[config.mk]
export PLATFORM = asap7
export DESIGN_NAME = instr_cycle_control
export DESIGN_NICKNAME = d
export VERILOG_FILES = /design/src/rtl/instr_cycle_control.sv
export SDC_FILE = /design/constraint.sdc
export NUM_CORES = 1
export LEC_CHECK = 0
export BUFFER_PORTS_ARGS = -buffer_cell BUFx2_ASAP7_75t_R
export CAP_MARGIN = 20
export CORE_MARGIN = 1.5
export CORE_UTILIZATION = 58
export CORNER = TC
export CTS_BUF_LIST = BUFx4_ASAP7_75t_R BUFx8_ASAP7_75t_R
export CTS_CLUSTER_SIZE = 24
export DETAILED_ROUTE_END_ITERATION = 8
export GPL_TIMING_DRIVEN = 1
export PLACE_DENSITY = 0.83
export SLEW_MARGIN = 20
export SYNTH_ARGS = -nofsm -noshare
export SYNTH_HDL_FRONTEND = slang
export SYNTH_SLANG_ARGS = --single-unit
[constraint.sdc]
# times in ps, capacitances in fF
create_clock -name clk -period 305 [get_ports clk]
set_input_delay 15.25 -clock clk [delete_from_list [all_inputs] [get_ports clk]]
set_output_delay 15.25 -clock clk [all_outputs]
set_load 2 [all_outputs]
[src/rtl/instr_cycle_control.sv]
// Fetch/decode/execute sequencer for the 8-bit CPU: drives PC, IR, ACC and memory strobes,
// with a memory-handshake timeout that halts the core and a debug retired-instruction counter.
module instr_cycle_control #(
    parameter int unsigned TIMEOUT = 15
) (
    input  logic       clk,
    input  logic       reset,
    input  logic       run,
    input  logic [3:0] opcode,
    input  logic       zero_flag,
    input  logic       mem_ready,
    output logic       LoadPC,
    output logic       IncPC,
    output logic       LoadIR,
    output logic       LoadAcc,
    output logic       MemRead,
    output logic       MemWrite,
    output logic       addr_sel,
    output logic [1:0] alu_op,
    output logic       halted,
    output logic       timeout_err,
    output logic [7:0] instr_count
);

    localparam logic [2:0] IDLE    = 3'd0;
    localparam logic [2:0] FETCH   = 3'd1;
    localparam logic [2:0] LOAD_IR = 3'd2;
    localparam logic [2:0] DECODE  = 3'd3;
    localparam logic [2:0] EXEC    = 3'd4;
    localparam logic [2:0] MEM     = 3'd5;
    localparam logic [2:0] HALT    = 3'd6;

    localparam logic [3:0] OP_LDA = 4'd1;
    localparam logic [3:0] OP_STA = 4'd2;
    localparam logic [3:0] OP_ADD = 4'd3;
    localparam logic [3:0] OP_SUB = 4'd4;
    localparam logic [3:0] OP_JMP = 4'd5;
    localparam logic [3:0] OP_JZ  = 4'd6;
    localparam logic [3:0] OP_HLT = 4'd15;

    localparam logic [7:0] WAIT_LAST = 8'(TIMEOUT - 1);

    logic [2:0] state_q, state_d;
    logic [3:0] op_q, op_d;
    logic [7:0] wait_cnt_q, wait_cnt_d;
    logic [7:0] instr_count_q, instr_count_d;
    logic       timeout_err_q, timeout_err_d;
    logic [2:0] boundary;
    logic       acc_op;

    always_comb begin
        state_d       = state_q;
        op_d          = op_q;
        wait_cnt_d    = wait_cnt_q;
        instr_count_d = instr_count_q;
        timeout_err_d = timeout_err_q;
        LoadPC        = 1'b0;
        IncPC         = 1'b0;
        LoadIR        = 1'b0;
        LoadAcc       = 1'b0;
        MemRead       = 1'b0;
        MemWrite      = 1'b0;
        addr_sel      = 1'b0;
        alu_op        = 2'b00;
        halted        = 1'b0;
        boundary      = run ? FETCH : IDLE;
        acc_op        = (op_q == OP_LDA) || (op_q == OP_ADD) || (op_q == OP_SUB);

        case (state_q)
            IDLE: begin
                if (run) state_d = FETCH;
            end
            FETCH: begin
                MemRead = 1'b1;
                if (mem_ready) begin
                    state_d    = LOAD_IR;
                    wait_cnt_d = '0;
                end else if (wait_cnt_q == WAIT_LAST) begin
                    state_d       = HALT;
                    timeout_err_d = 1'b1;
                    wait_cnt_d    = '0;
                end else begin
                    wait_cnt_d = wait_cnt_q + 8'd1;
                end
            end
            LOAD_IR: begin
                LoadIR        = 1'b1;
                IncPC         = 1'b1;
                instr_count_d = instr_count_q + 8'd1;
                state_d       = DECODE;
            end
            DECODE: begin
                op_d = opcode;
                case (opcode)
                    OP_LDA, OP_STA, OP_ADD, OP_SUB: state_d = MEM;
                    OP_JMP, OP_JZ:                  state_d = EXEC;
                    OP_HLT:                         state_d = HALT;
                    default:                        state_d = boundary;
                endcase
            end
            MEM: begin
                addr_sel = 1'b1;
                case (op_q)
                    OP_STA: MemWrite = 1'b1;
                    OP_LDA: MemRead  = 1'b1;
                    OP_ADD: begin
                        MemRead = 1'b1;
                        alu_op  = 2'b01;
                    end
                    OP_SUB: begin
                        MemRead = 1'b1;
                        alu_op  = 2'b10;
                    end
                    default: ;
                endcase
                // LoadAcc only on completion, so a timed-out access never writes ACC.
                if (mem_ready) begin
                    LoadAcc    = acc_op;
                    wait_cnt_d = '0;
                    state_d    = boundary;
                end else if (wait_cnt_q == WAIT_LAST) begin
                    state_d       = HALT;
                    timeout_err_d = 1'b1;
                    wait_cnt_d    = '0;
                end else begin
                    wait_cnt_d = wait_cnt_q + 8'd1;
                end
            end
            EXEC: begin
                LoadPC  = (op_q == OP_JMP) || ((op_q == OP_JZ) && zero_flag);
                state_d = boundary;
            end
            HALT: begin
                halted = 1'b1;
            end
            default: state_d = IDLE;
        endcase
    end

    always_ff @(posedge clk or posedge reset) begin
        if (reset) begin
            state_q       <= IDLE;
            op_q          <= '0;
            wait_cnt_q    <= '0;
            instr_count_q <= '0;
            timeout_err_q <= 1'b0;
        end else begin
            state_q       <= state_d;
            op_q          <= op_d;
            wait_cnt_q    <= wait_cnt_d;
            instr_count_q <= instr_count_d;
            timeout_err_q <= timeout_err_d;
        end
    end

    assign timeout_err = timeout_err_q;
    assign instr_count = instr_count_q;

endmodule
==> metrics.md, run 1 <==
| Metric | Value |
|---|---|
| Outcome | `finished clean` |
| DP Area | `25.3 um^2` |
| RR Endpoint | `wait_cnt_q[5]` |
| Max Cap Violations | `0` |
| Worst Path Required | `290 ps` |
| Die Y | `9.09 um` |
| Reg2reg start | `state_q[1]` |
| Crit-path leading delay family | `flip-flops` |
| Detailed placement HPWL | `304 um` |
| Ratio of cells with drive above 1 in the final layout | `0.336` |
| Die Area | `82.7 um^2` |
| Final Hold Viols | `0` |
| Clock transition at path regs | `26 ps` |
| DRC viols | `0` |
| Min-Delay Path Depth | `3` |
| Largest family of logic cells by synthesized area | `simple AND/OR/NAND/NOR gates` |
| Via density | `6.20` |
| Most common cell after layout, fill and taps aside | `BUFx2` |
| Hold EP | `op_q[3]` |
| Place WS | `49.0 ps` |
| Fin crit period | `293 ps` |
| Via Count | `1581` |
| LEAKAGE | `18.2 nW` |
| # setup viols final | `0` |
| Final nets | `221` |
| Critical path cell sequence | `INVx1 -> AND2x2 -> AND5x1 -> BUFx2` |
| Nature of the critical path endpoint | `output pin` |
| FMAX | `3410 MHz` |
| Final Max Tran Viols | `0` |
| Initial core utilization | `0.599` |
| IO Count | `28` |
| Wirelength per Cell | `1.51 um` |
| Worst-Skew Late Latency | `54 ps` |
| Mapped Area | `21.5 um^2` |
| Number of diodes | `0` |
| PD cells | `16000 nW/um^2` |
| Simple-gate share of the synthesized area | `0.254` |
| CTS HTree Levels | `1` |
| Synth warn | `1` |
| Worst path slowest cell | `DFFASRHQNx1` |
| Clock tree buffer depth | `2` |
| Total track usage | `0.0601` |
| Drt total wl | `385 um` |
| CP Data Arrival Time | `278 ps` |
| Slew HR | `0.377` |
| Buf/Inv on CP | `2` |
| Least-Margin Pin Slew | `199 ps` |
| Remaining global-route overflow | `0` |
| Synthesized flop and latch total | `24` |
| Fin area | `26.2 um^2` |
| Worst Hold Class | `input pin to register` |
| Post-Syn Instances | `158` |
| CP Max Fanout | `9` |
| DRT Pass-1 Iters | `2` |
| Finished Core Util | `0.728` |
| Largest net degree at the start of global routing | `25` |
| Layout area overhead | `21.5%` |
| Setup WS post-layout | `11.8 ps` |
| RSZ-0062 raised after global routing | `no` |
| CORE AREA | `35.9 um^2` |
| Slowest cell delay on critical path | `79 ps` |
| Global-route wire length before repair | `641 um` |
| Fill cell count | `203` |
| Worst hold margin | `3.07 ps` |
| Synth unique cells | `28` |
| Post-synthesis adder-cell area fraction | `0` |
| Setup TNS | `0 ps` |
| CTS tree | `done` |
| Tcrit/Tclk final | `0.961` |
| Worst r2r path cells | `4` |
| Most frequent cells in the layout | `32 x BUFx2, 24 x DFFASRHQNx1, 24 x TIEHIx1` |
| Post-CTS setup buffer count | `0` |
| CTS Buf Count | `3` |
| CTS root buf | `BUFx4` |
| Row count | `22` |
| Startpoint types | `register` |
| Vias in the first global route | `1502` |
| Clk sinks | `24` |
| Sequential area share after synthesis | `0.422` |
| Skew final | `3.02 ps` |
| GP Congestion | `0.486` |
| Drt initial violations | `21` |
| Syn Area/Cell | `0.136 um^2` |
| R2R Setup Slk | `49 ps` |
| Kind of critical path | `register to output pin` |
| Die width | `9.09 um` |
| Xor/xnor cell area share of the yosys netlist | `0.0684` |
| Post-synthesis compound-gate area fraction | `0.173` |
| I/O Buffers | `27` |
| ANT nets after route | `0` |
| Hold wc startpoint | `opcode[3]` |
| PostCTS Resize Cnt | `0` |
| Maximum VDD drop | `0.00404 V` |
[registers in the layout (all words and copies together) (netlist names)]
| signal | count |
|---|---|
| timeout_err | 1 |
| state_q | 3 |
| wait_cnt_q | 8 |
| op_q | 4 |
| instr_count | 8 |
[cell usage after synthesis]
cell         number  area share
NOR2x1            2      0.0081
BUFx6f            1      0.0068
AOI21x1           3       0.016
AND5x1            5       0.027
AND3x1           11       0.045
XNOR2x2           5       0.037
AO21x1            7       0.028
OR2x2             2      0.0081
OA21x2           11       0.052
NAND2x1           8       0.032
OR4x1             7       0.033
OR5x1             2       0.011
BUFx2             7       0.024
OA22x2            1      0.0068
OAI21x1           9       0.049
AOI211x1          1      0.0081
TIEHIx1           1      0.0020
AND4x1            1      0.0047
AOI22x1           1      0.0068
XNOR2x1           2       0.016
AO32x1            1      0.0054
XOR2x2            2       0.015
OR3x1             9       0.037
DFFASRHQNx1      24        0.42
INVx2             2      0.0054
NAND3x1           1      0.0074
INVx1            22       0.045
AND2x2           10       0.041
[stage by stage]
step	std cells	power [mW]
detailed placement	246	0.362
floorplan	181	0.329
finish	255	0.417
global route	255	0.433
CTS	255	0.418
global placement	246	0.359
[cell type report]
class | count | area, um^2 | share of cell area
repair buffers | 34 | 2.51 | 0.0959
tie cells | 24 | 1.05 | 0.0401
well taps | 44 | 1.28 | 0.0491
clock buffers | 4 | 0.481 | 0.0184
flip-flops and latches | 24 | 9.10 | 0.348
multi-input cells | 101 | 10.7 | 0.407
inverters | 24 | 1.08 | 0.0412
[repair_timing]
action | 4_1_cts | 5_1_grt
hold buffers | 5 | 0
endpoints found under the hold margin | 6 | 0
endpoints found under the setup margin | 0 | 0
[kinds of logic after synthesis]
logic type	Yosys count
buf+inv	32
other cells	1
compound gates	34
flops	24
xor+xnor	9
simple gates	58
[report_power, final]
group          switching [mW]  internal (mW)  leakage (nW)
clock network          0.0276         0.0289         0.597
logic                   0.104          0.104          13.7
registers              0.0355          0.118          3.86
[worst reg2reg max path: stages (launching register included)]
cell and delay, ps:
DFFASRHQNx1 91, INVx2 34, OR3x1 56, OR4x1 46
NAND2x1 13
[metal layers]
| metal | GRT usage | wire length (um) |
|---|---|---|
| M6 | 0 | 0 |
| M7 | 0 | 0 |
| M5 | 0.0192 | 12 |
| M3 | 0.126 | 192 |
| M2 | 0.124 | 141 |
| M4 | 0.0221 | 38 |
[worst max path at each step]
| stage | from | endpoint | slack, ps | cells past startpoint |
|---|---|---|---|---|
| after floorplan | state_q[2] | state_q[2] | 58 | 5 |
| after global placement | state_q[2] | instr_count[7] | 51 | 4 |
| after detailed placement | wait_cnt_q[1] | wait_cnt_q[7] | 49 | 4 |
| after CTS | state_q[2] | LoadPC | 12 | 4 |
| after global routing | state_q[2] | MemWrite | 5 | 4 |
| final | state_q[2] | alu_op[0] | 12 | 4 |
Power figures use the tool's default switching activity.
==> inputs of run 2 (changes only) <==
Settings changed: CORE_UTILIZATION 58 to 56, CTS_BUF_LIST BUFx4_ASAP7_75t_R BUFx8_ASAP7_75t_R to not set, PLACE_DENSITY 0.83 to 0.81.
==> metrics.md, run 2 (synthesized netlist as in run 1, its figures left out) <==
| Metric | Value |
|---|---|
| Outcome | `finished clean` |
| I/O Buffers | `27 (unchanged)` |
| DRT M2 WL | `142 um (+0.71%)` |
| Worst r2r path cells | `4 (unchanged)` |
| CP Data Arrival Time | `269 ps (-9 ps)` |
| Drt initial violations | `45 (+110%)` |
| Routed length on M4 | `34 um (-11%)` |
| Global-route wire length before repair | `666 um (+3.9%)` |
| Finished Core Util | `0.715 (-0.0128)` |
| CTS tree | `done` |
| Final nets | `222 (+0.45%)` |
| Detailed placement HPWL | `321 um (+5.4%)` |
| CTS root buf | `BUFx2` |
| Maximum VDD drop | `0.00400 V (-1.2%)` |
| Wirelength per Cell | `1.59 um (+5.3%)` |
| Setup TNS | `0 ps (unchanged)` |
| Setup WS post-layout | `21.2 ps (+9.44 ps)` |
| Worst Setup SP | `state_q[2]` |
| Tcrit/Tclk final | `0.930 (-0.0309)` |
| Worst path depth | `4 (unchanged)` |
| Least-Margin Pin Slew | `205 ps (+5.33 ps)` |
| Worst Path Required | `290 ps (about the same)` |
| CORE AREA | `36.6 um^2 (+1.8%)` |
| ANT nets after route | `0 (unchanged)` |
| Slew HR | `0.360 (-0.0166)` |
| Clock tree buffer depth | `2 (unchanged)` |
| Max Cap Violations | `0 (unchanged)` |
| Worst-Skew Late Latency | `49 ps (-4 ps)` |
| Worst Hold Class | `input pin to register` |
| Worst path slowest cell | `DFFASRHQNx1` |
| CTS Buf Count | `3 (unchanged)` |
| RSZ-0062 raised after global routing | `no` |
| Nature of the critical path endpoint | `output pin` |
| Die width | `9.20 um (+1.2%)` |
| Via Count | `1584 (+0.19%)` |
| Remaining global-route overflow | `0 (unchanged)` |
| Slowest cell delay on critical path | `88 ps (+9 ps)` |
| PD cells | `15700 nW/um^2 (-1.7%)` |
| Total track usage | `0.0585 (-0.00156)` |
| Most frequent cells in the layout | `36 x BUFx2, 24 x DFFASRHQNx1, 24 x TIEHIx1` |
| Skew final | `4.48 ps (+1.47 ps)` |
| Final Max Tran Viols | `0 (unchanged)` |
| Initial core utilization | `0.589 (-0.0105)` |
| Final Hold Viols | `0 (unchanged)` |
| Kind of critical path | `register to output pin` |
| Critical path cell sequence | `INVx2 -> AND2x2 -> AND5x1 -> BUFx2` |
| Die Y | `9.20 um (+1.2%)` |
| Place WS | `44.4 ps (-4.57 ps)` |
| FMAX | `3520 MHz (+3.3%)` |
| Row count | `22 (unchanged)` |
| Buf/Inv on CP | `2 (unchanged)` |
| Most common cell after layout, fill and taps aside | `BUFx2` |
| Startpoint types | `register` |
| Hold wc startpoint | `opcode[0]` |
| Crit-path leading delay family | `flip-flops` |
| Via density | `6.19 (-0.20%)` |
| GP Congestion | `0.487 (+0.27%)` |
| CP Max Fanout | `9 (unchanged)` |
| DP Area | `25.3 um^2 (unchanged)` |
| DRT Pass-1 Iters | `3 (+1)` |
| Fin area | `26.2 um^2 (unchanged)` |
| Layout area overhead | `21.5% (unchanged)` |
| IO Count | `28 (unchanged)` |
| Max Used Layer | `M5` |
| Ratio of cells with drive above 1 in the final layout | `0.344 (+0.00785)` |
| Largest net degree at the start of global routing | `25 (unchanged)` |
| Die Area | `84.7 um^2 (+2.4%)` |
| Clk sinks | `24 (unchanged)` |
| Clock transition at path regs | `40 ps (+14 ps)` |
| Vias in the first global route | `1459 (-2.9%)` |
| Fin crit period | `284 ps (-9.44 ps)` |
| Number of diodes | `0 (unchanged)` |
| CTS HTree Levels | `1 (unchanged)` |
| # setup viols final | `0 (unchanged)` |
| Drt total wl | `407 um (+5.7%)` |
| LEAKAGE | `18.1 nW (-0.24%)` |
| M3 wire length | `216 um (+13%)` |
| Reg2reg start | `state_q[1]` |
| DRC viols | `0 (unchanged)` |
| Min-Delay Path Depth | `3 (unchanged)` |
[run 2: cell types whose count changed in the layout (fill, tap and decap cells not counted), sizes merged]
cell,before,now
BUF,38,39
[run 2: timing repair]
item                                   4_1_cts  5_1_grt
setup buffers                                0        0
resized for setup                            0        1
setup endpoints to repair                    0        3
endpoints found under the hold margin        6        1
hold buffers                                 5        1
[run 2: final timing paths]
kind	to	slack, ps
hold / removal	op_q[0]	10
max in group asynchronous	wait_cnt_q[0]	259
setup / recovery	LoadPC	21
setup reg to reg	wait_cnt_q[5]	47
min in group asynchronous	instr_count[2]	12
hold reg to reg	wait_cnt_q[7]	59
[run 2: tightest hold or removal path, stage by stage]
cell and delay (ps):
BUFx2 15, BUFx2 25, OA21x2 26
[run 2: report_power, final]
part	internal (mW)	switching, mW	leakage, nW
clock	0.0212	0.0273	0.443
combinational	0.104	0.103	13.8
sequential	0.118	0.0370	3.86
[run 2: cell type report]
cell class | count | area, um^2
Clock buffer | 4 | 0.394
Tap cell | 44 | 1.28
Sequential cell | 24 | 9.10
Timing Repair Buffer | 35 | 2.58
Inverter | 24 | 1.09
Fill cell | 190 | 10.4
Multi-Input combinational cell | 101 | 10.7
Tie cell | 24 | 1.05
[run 2: per-layer routing]
layer / up-vias / global-route usage
M1: 618 / -
M2: 856 / 0.123
M3: 88 / 0.124
M4: 22 / 0.0146
M5: 0 / 0.0210
M6: 0 / 0
M7: - / 0
[run 2: stage by stage]
step,hold WS [ps],power (mW),std cells
final,10.2,0.411,256
after global routing,7.46,0.426,256
after CTS,1.28,0.411,255
after detailed placement,46.9,0.363,246
after global placement,46.7,0.358,246
after floorplan,25.9,0.329,181
==> inputs of run 3 (changes only) <==
Settings changed: CORE_UTILIZATION 56 to 51, PLACE_DENSITY 0.81 to 0.77.
Clock period 305 ps to 230 ps, I/O delays scaled along.
==> metrics.md, run 3 (synthesized netlist as in run 1, its figures left out) <==
| Metric | Value |
|---|---|
| Register area | `9.10 um^2 (unchanged)` |
| Drt initial violations | `45 (unchanged)` |
| Critical path endpoint | `MemWrite` |
| Outcome | `finished with violations` |
| Fin crit period | `259 ps` |
| DP Cell Count | `268 (+8.9%)` |
| LEAKAGE | `26.0 nW (+44%)` |
| Tcrit/Tclk final | `1.13` |
| Place WS | `2.21 ps (-42.2 ps)` |
| Final Max Tran Viols | `0 (unchanged)` |
| Die width | `9.50 um (+3.2%)` |
| Clk sinks | `24 (unchanged)` |
| Setup WS post-layout | `-29.4 ps (-50.7 ps)` |
| Slowest cell delay on critical path | `75 ps (-13 ps)` |
| Crit-path leading delay family | `flip-flops` |
| Fin cells | `294 (+15%)` |
| FMAX | `3850 MHz` |
| Reg2reg start | `state_q[2]` |
| Detailed placement HPWL | `348 um (+8.5%)` |
| Max Cap Violations | `0 (unchanged)` |
| DRT Pass-1 Iters | `2 (-1)` |
| Slew HR | `0.768 (+0.409)` |
| Worst Hold Class | `input pin to register` |
| Startpoint types | `register` |
| Clock transition at path regs | `43 ps (+3 ps)` |
| Fill cell count | `198 (+4.2%)` |
| Worst r2r path cells | `6 (+2)` |
| Wirelength per Cell | `1.71 um (+7.8%)` |
| Largest net degree at the start of global routing | `25 (unchanged)` |
| CP Data Arrival Time | `248 ps (-21 ps)` |
| Nature of the critical path endpoint | `output pin` |
| RSZ-0062 raised after global routing | `yes` |
| ANT nets after route | `0 (unchanged)` |
| Die Y | `9.50 um (+3.2%)` |
| CTS root buf | `BUFx2` |
| Initial core utilization | `0.535 (-0.0538)` |
| Worst path depth | `5 (+1)` |
| M2 usage in global routing | `0.135 (+0.0119)` |
| GP Congestion | `0.499 (+2.5%)` |
| Failing checks | `setup timing` |
| Buf/Inv on CP | `3 (+1)` |
| Skew final | `5.10 ps (+0.621 ps)` |
| Ratio of cells with drive above 1 in the final layout | `0.468 (+0.123)` |
| Remaining global-route overflow | `0 (unchanged)` |
| Least-Margin Pin Slew | `74.1 ps (-131 ps)` |
| Total track usage | `0.0711 (+0.0126)` |
| Final Hold Viols | `0 (unchanged)` |
| IO Count | `28 (unchanged)` |
| Row count | `23 (+4.5%)` |
| R2R Setup Slk | `-13 ps (-60 ps)` |
| # setup viols final | `19 (+19)` |
| Worst Setup SP | `state_q[2]` |
| Number of diodes | `0 (unchanged)` |
| Maximum VDD drop | `0.00606 V (+52%)` |
| CORE AREA | `40.2 um^2 (+10%)` |
| Layout area overhead | `42.7%` |
| Worst path slowest cell | `DFFASRHQNx1` |
| CTS HTree Levels | `1 (unchanged)` |
| M4 global-route usage | `0.0201 (+0.00543)` |
| Clock tree buffer depth | `2 (unchanged)` |
| Footprint of the multi-input gates | `11.1 um^2 (+4.5%)` |
| Drt total wl | `504 um (+24%)` |
| DRC viols | `0 (unchanged)` |
| CTS tree | `done` |
| Die Area | `90.2 um^2 (+6.6%)` |
| Kind of critical path | `register to output pin` |
| Via density | `6.28 (+1.5%)` |
| CTS Buf Count | `3 (unchanged)` |
| Worst Path Required | `219 ps (-71 ps)` |
| Worst-Skew Late Latency | `51 ps (+2 ps)` |
| Critical path cell sequence | `INVx2 -> BUFx6f -> AND2x4 -> AND5x1 -> BUFx3` |
| Global routing's busiest layer | `M3` |
| Via Count | `1847 (+17%)` |
| Most common cell after layout, fill and taps aside | `BUFx3` |
| Global-route wire length before repair | `815 um (+22%)` |
| Vias in the first global route | `1749 (+20%)` |
| I/O Buffers | `27 (unchanged)` |
| Most frequent cells in the layout | `33 x BUFx3, 28 x BUFx2, 24 x DFFASRHQNx1, 24 x TIEHIx1, 19 x INVx1` |
| PD cells | `22700 nW/um^2 (+45%)` |
| CP Max Fanout | `4 (-5)` |
| GRT M3 Usage | `0.165 (+0.0404)` |
| RR Endpoint | `instr_count[2]` |
| Final nets | `258 (+16%)` |
==> run 3: changes by cell type in the layout (fill, tap and decap cells not counted), moves of 2 or more <==
cell and delta:
AND2x4 +2, NAND2x1 -3, AND2x2 -2, INVx1 -2, BUFx6f +12, BUFx2 -8
NAND2x2 +3, BUFx3 +31
==> run 3: worst min-delay path by stage <==
stage	endpoint	slack (ps)	cells after the start	start
CTS	instr_count[4]	0.5	4	reset
finish	op_q[1]	3	3	opcode[1]
floorplan	op_q[3]	22	1	opcode[3]
detailed placement	op_q[3]	43	2	opcode[3]
global placement	op_q[3]	43	2	opcode[3]
global route	op_q[1]	2	3	opcode[1]
==> run 3: worst register-to-register path: stages, from the launching register on <==
cell         delay [ps]
DFFASRHQNx1          73
INVx2                17
BUFx6f               21
OR3x1                33
BUFx3                23
OR3x1                33
XNOR2x2              31
==> run 3: metal layers <==
| layer | wire length [um] | part of all wire |
|---|---|---|
| M7 | 0 | 0 |
| M6 | 0 | 0 |
| M5 | 12 | 0.024 |
| M4 | 49 | 0.097 |
| M3 | 281 | 0.56 |
| M2 | 160 | 0.32 |
==> run 3: cell type report <==
cell class | instances | share of cell area
inverters | 24 | 0.0370
clock buffers | 4 | 0.0128
repair buffers | 71 | 0.214
multi-input cells | 101 | 0.362
flip-flops and latches | 24 | 0.296
tie cells | 24 | 0.0342
well taps | 46 | 0.0436
==> run 3: per-stage QoR <==
stage	total power, mW	util	hold slack [ps]	area (um^2)	TNS (ps)
floorplan	0.438	-	22.2	22.6	-25.9
global placement	0.525	0.676	43.0	27.2	0
detailed placement	0.532	0.676	43.3	27.2	0
CTS	0.666	0.748	0.536	30.1	-178
global route	0.722	0.764	2.34	30.7	-376
finish	0.698	0.764	3.09	30.7	-261
==> run 3: repair_timing <==
item                                    CTS  global route
hold buffers                              7             1
hold endpoints to repair                 32             1
gates resized for setup                  26            10
setup buffers                            13             2
endpoints found under the setup margin   11            22
pin swaps                                 9             6
==> run 3: report_power, final <==
| part | internal, mW | total [mW] | switching, mW |
|---|---|---|---|
| clock network | 0.0281 | 0.0668 | 0.0386 |
| logic | 0.244 | 0.446 | 0.202 |
| registers | 0.156 | 0.185 | 0.0291 |
| total | 0.428 | 0.698 | 0.269 |
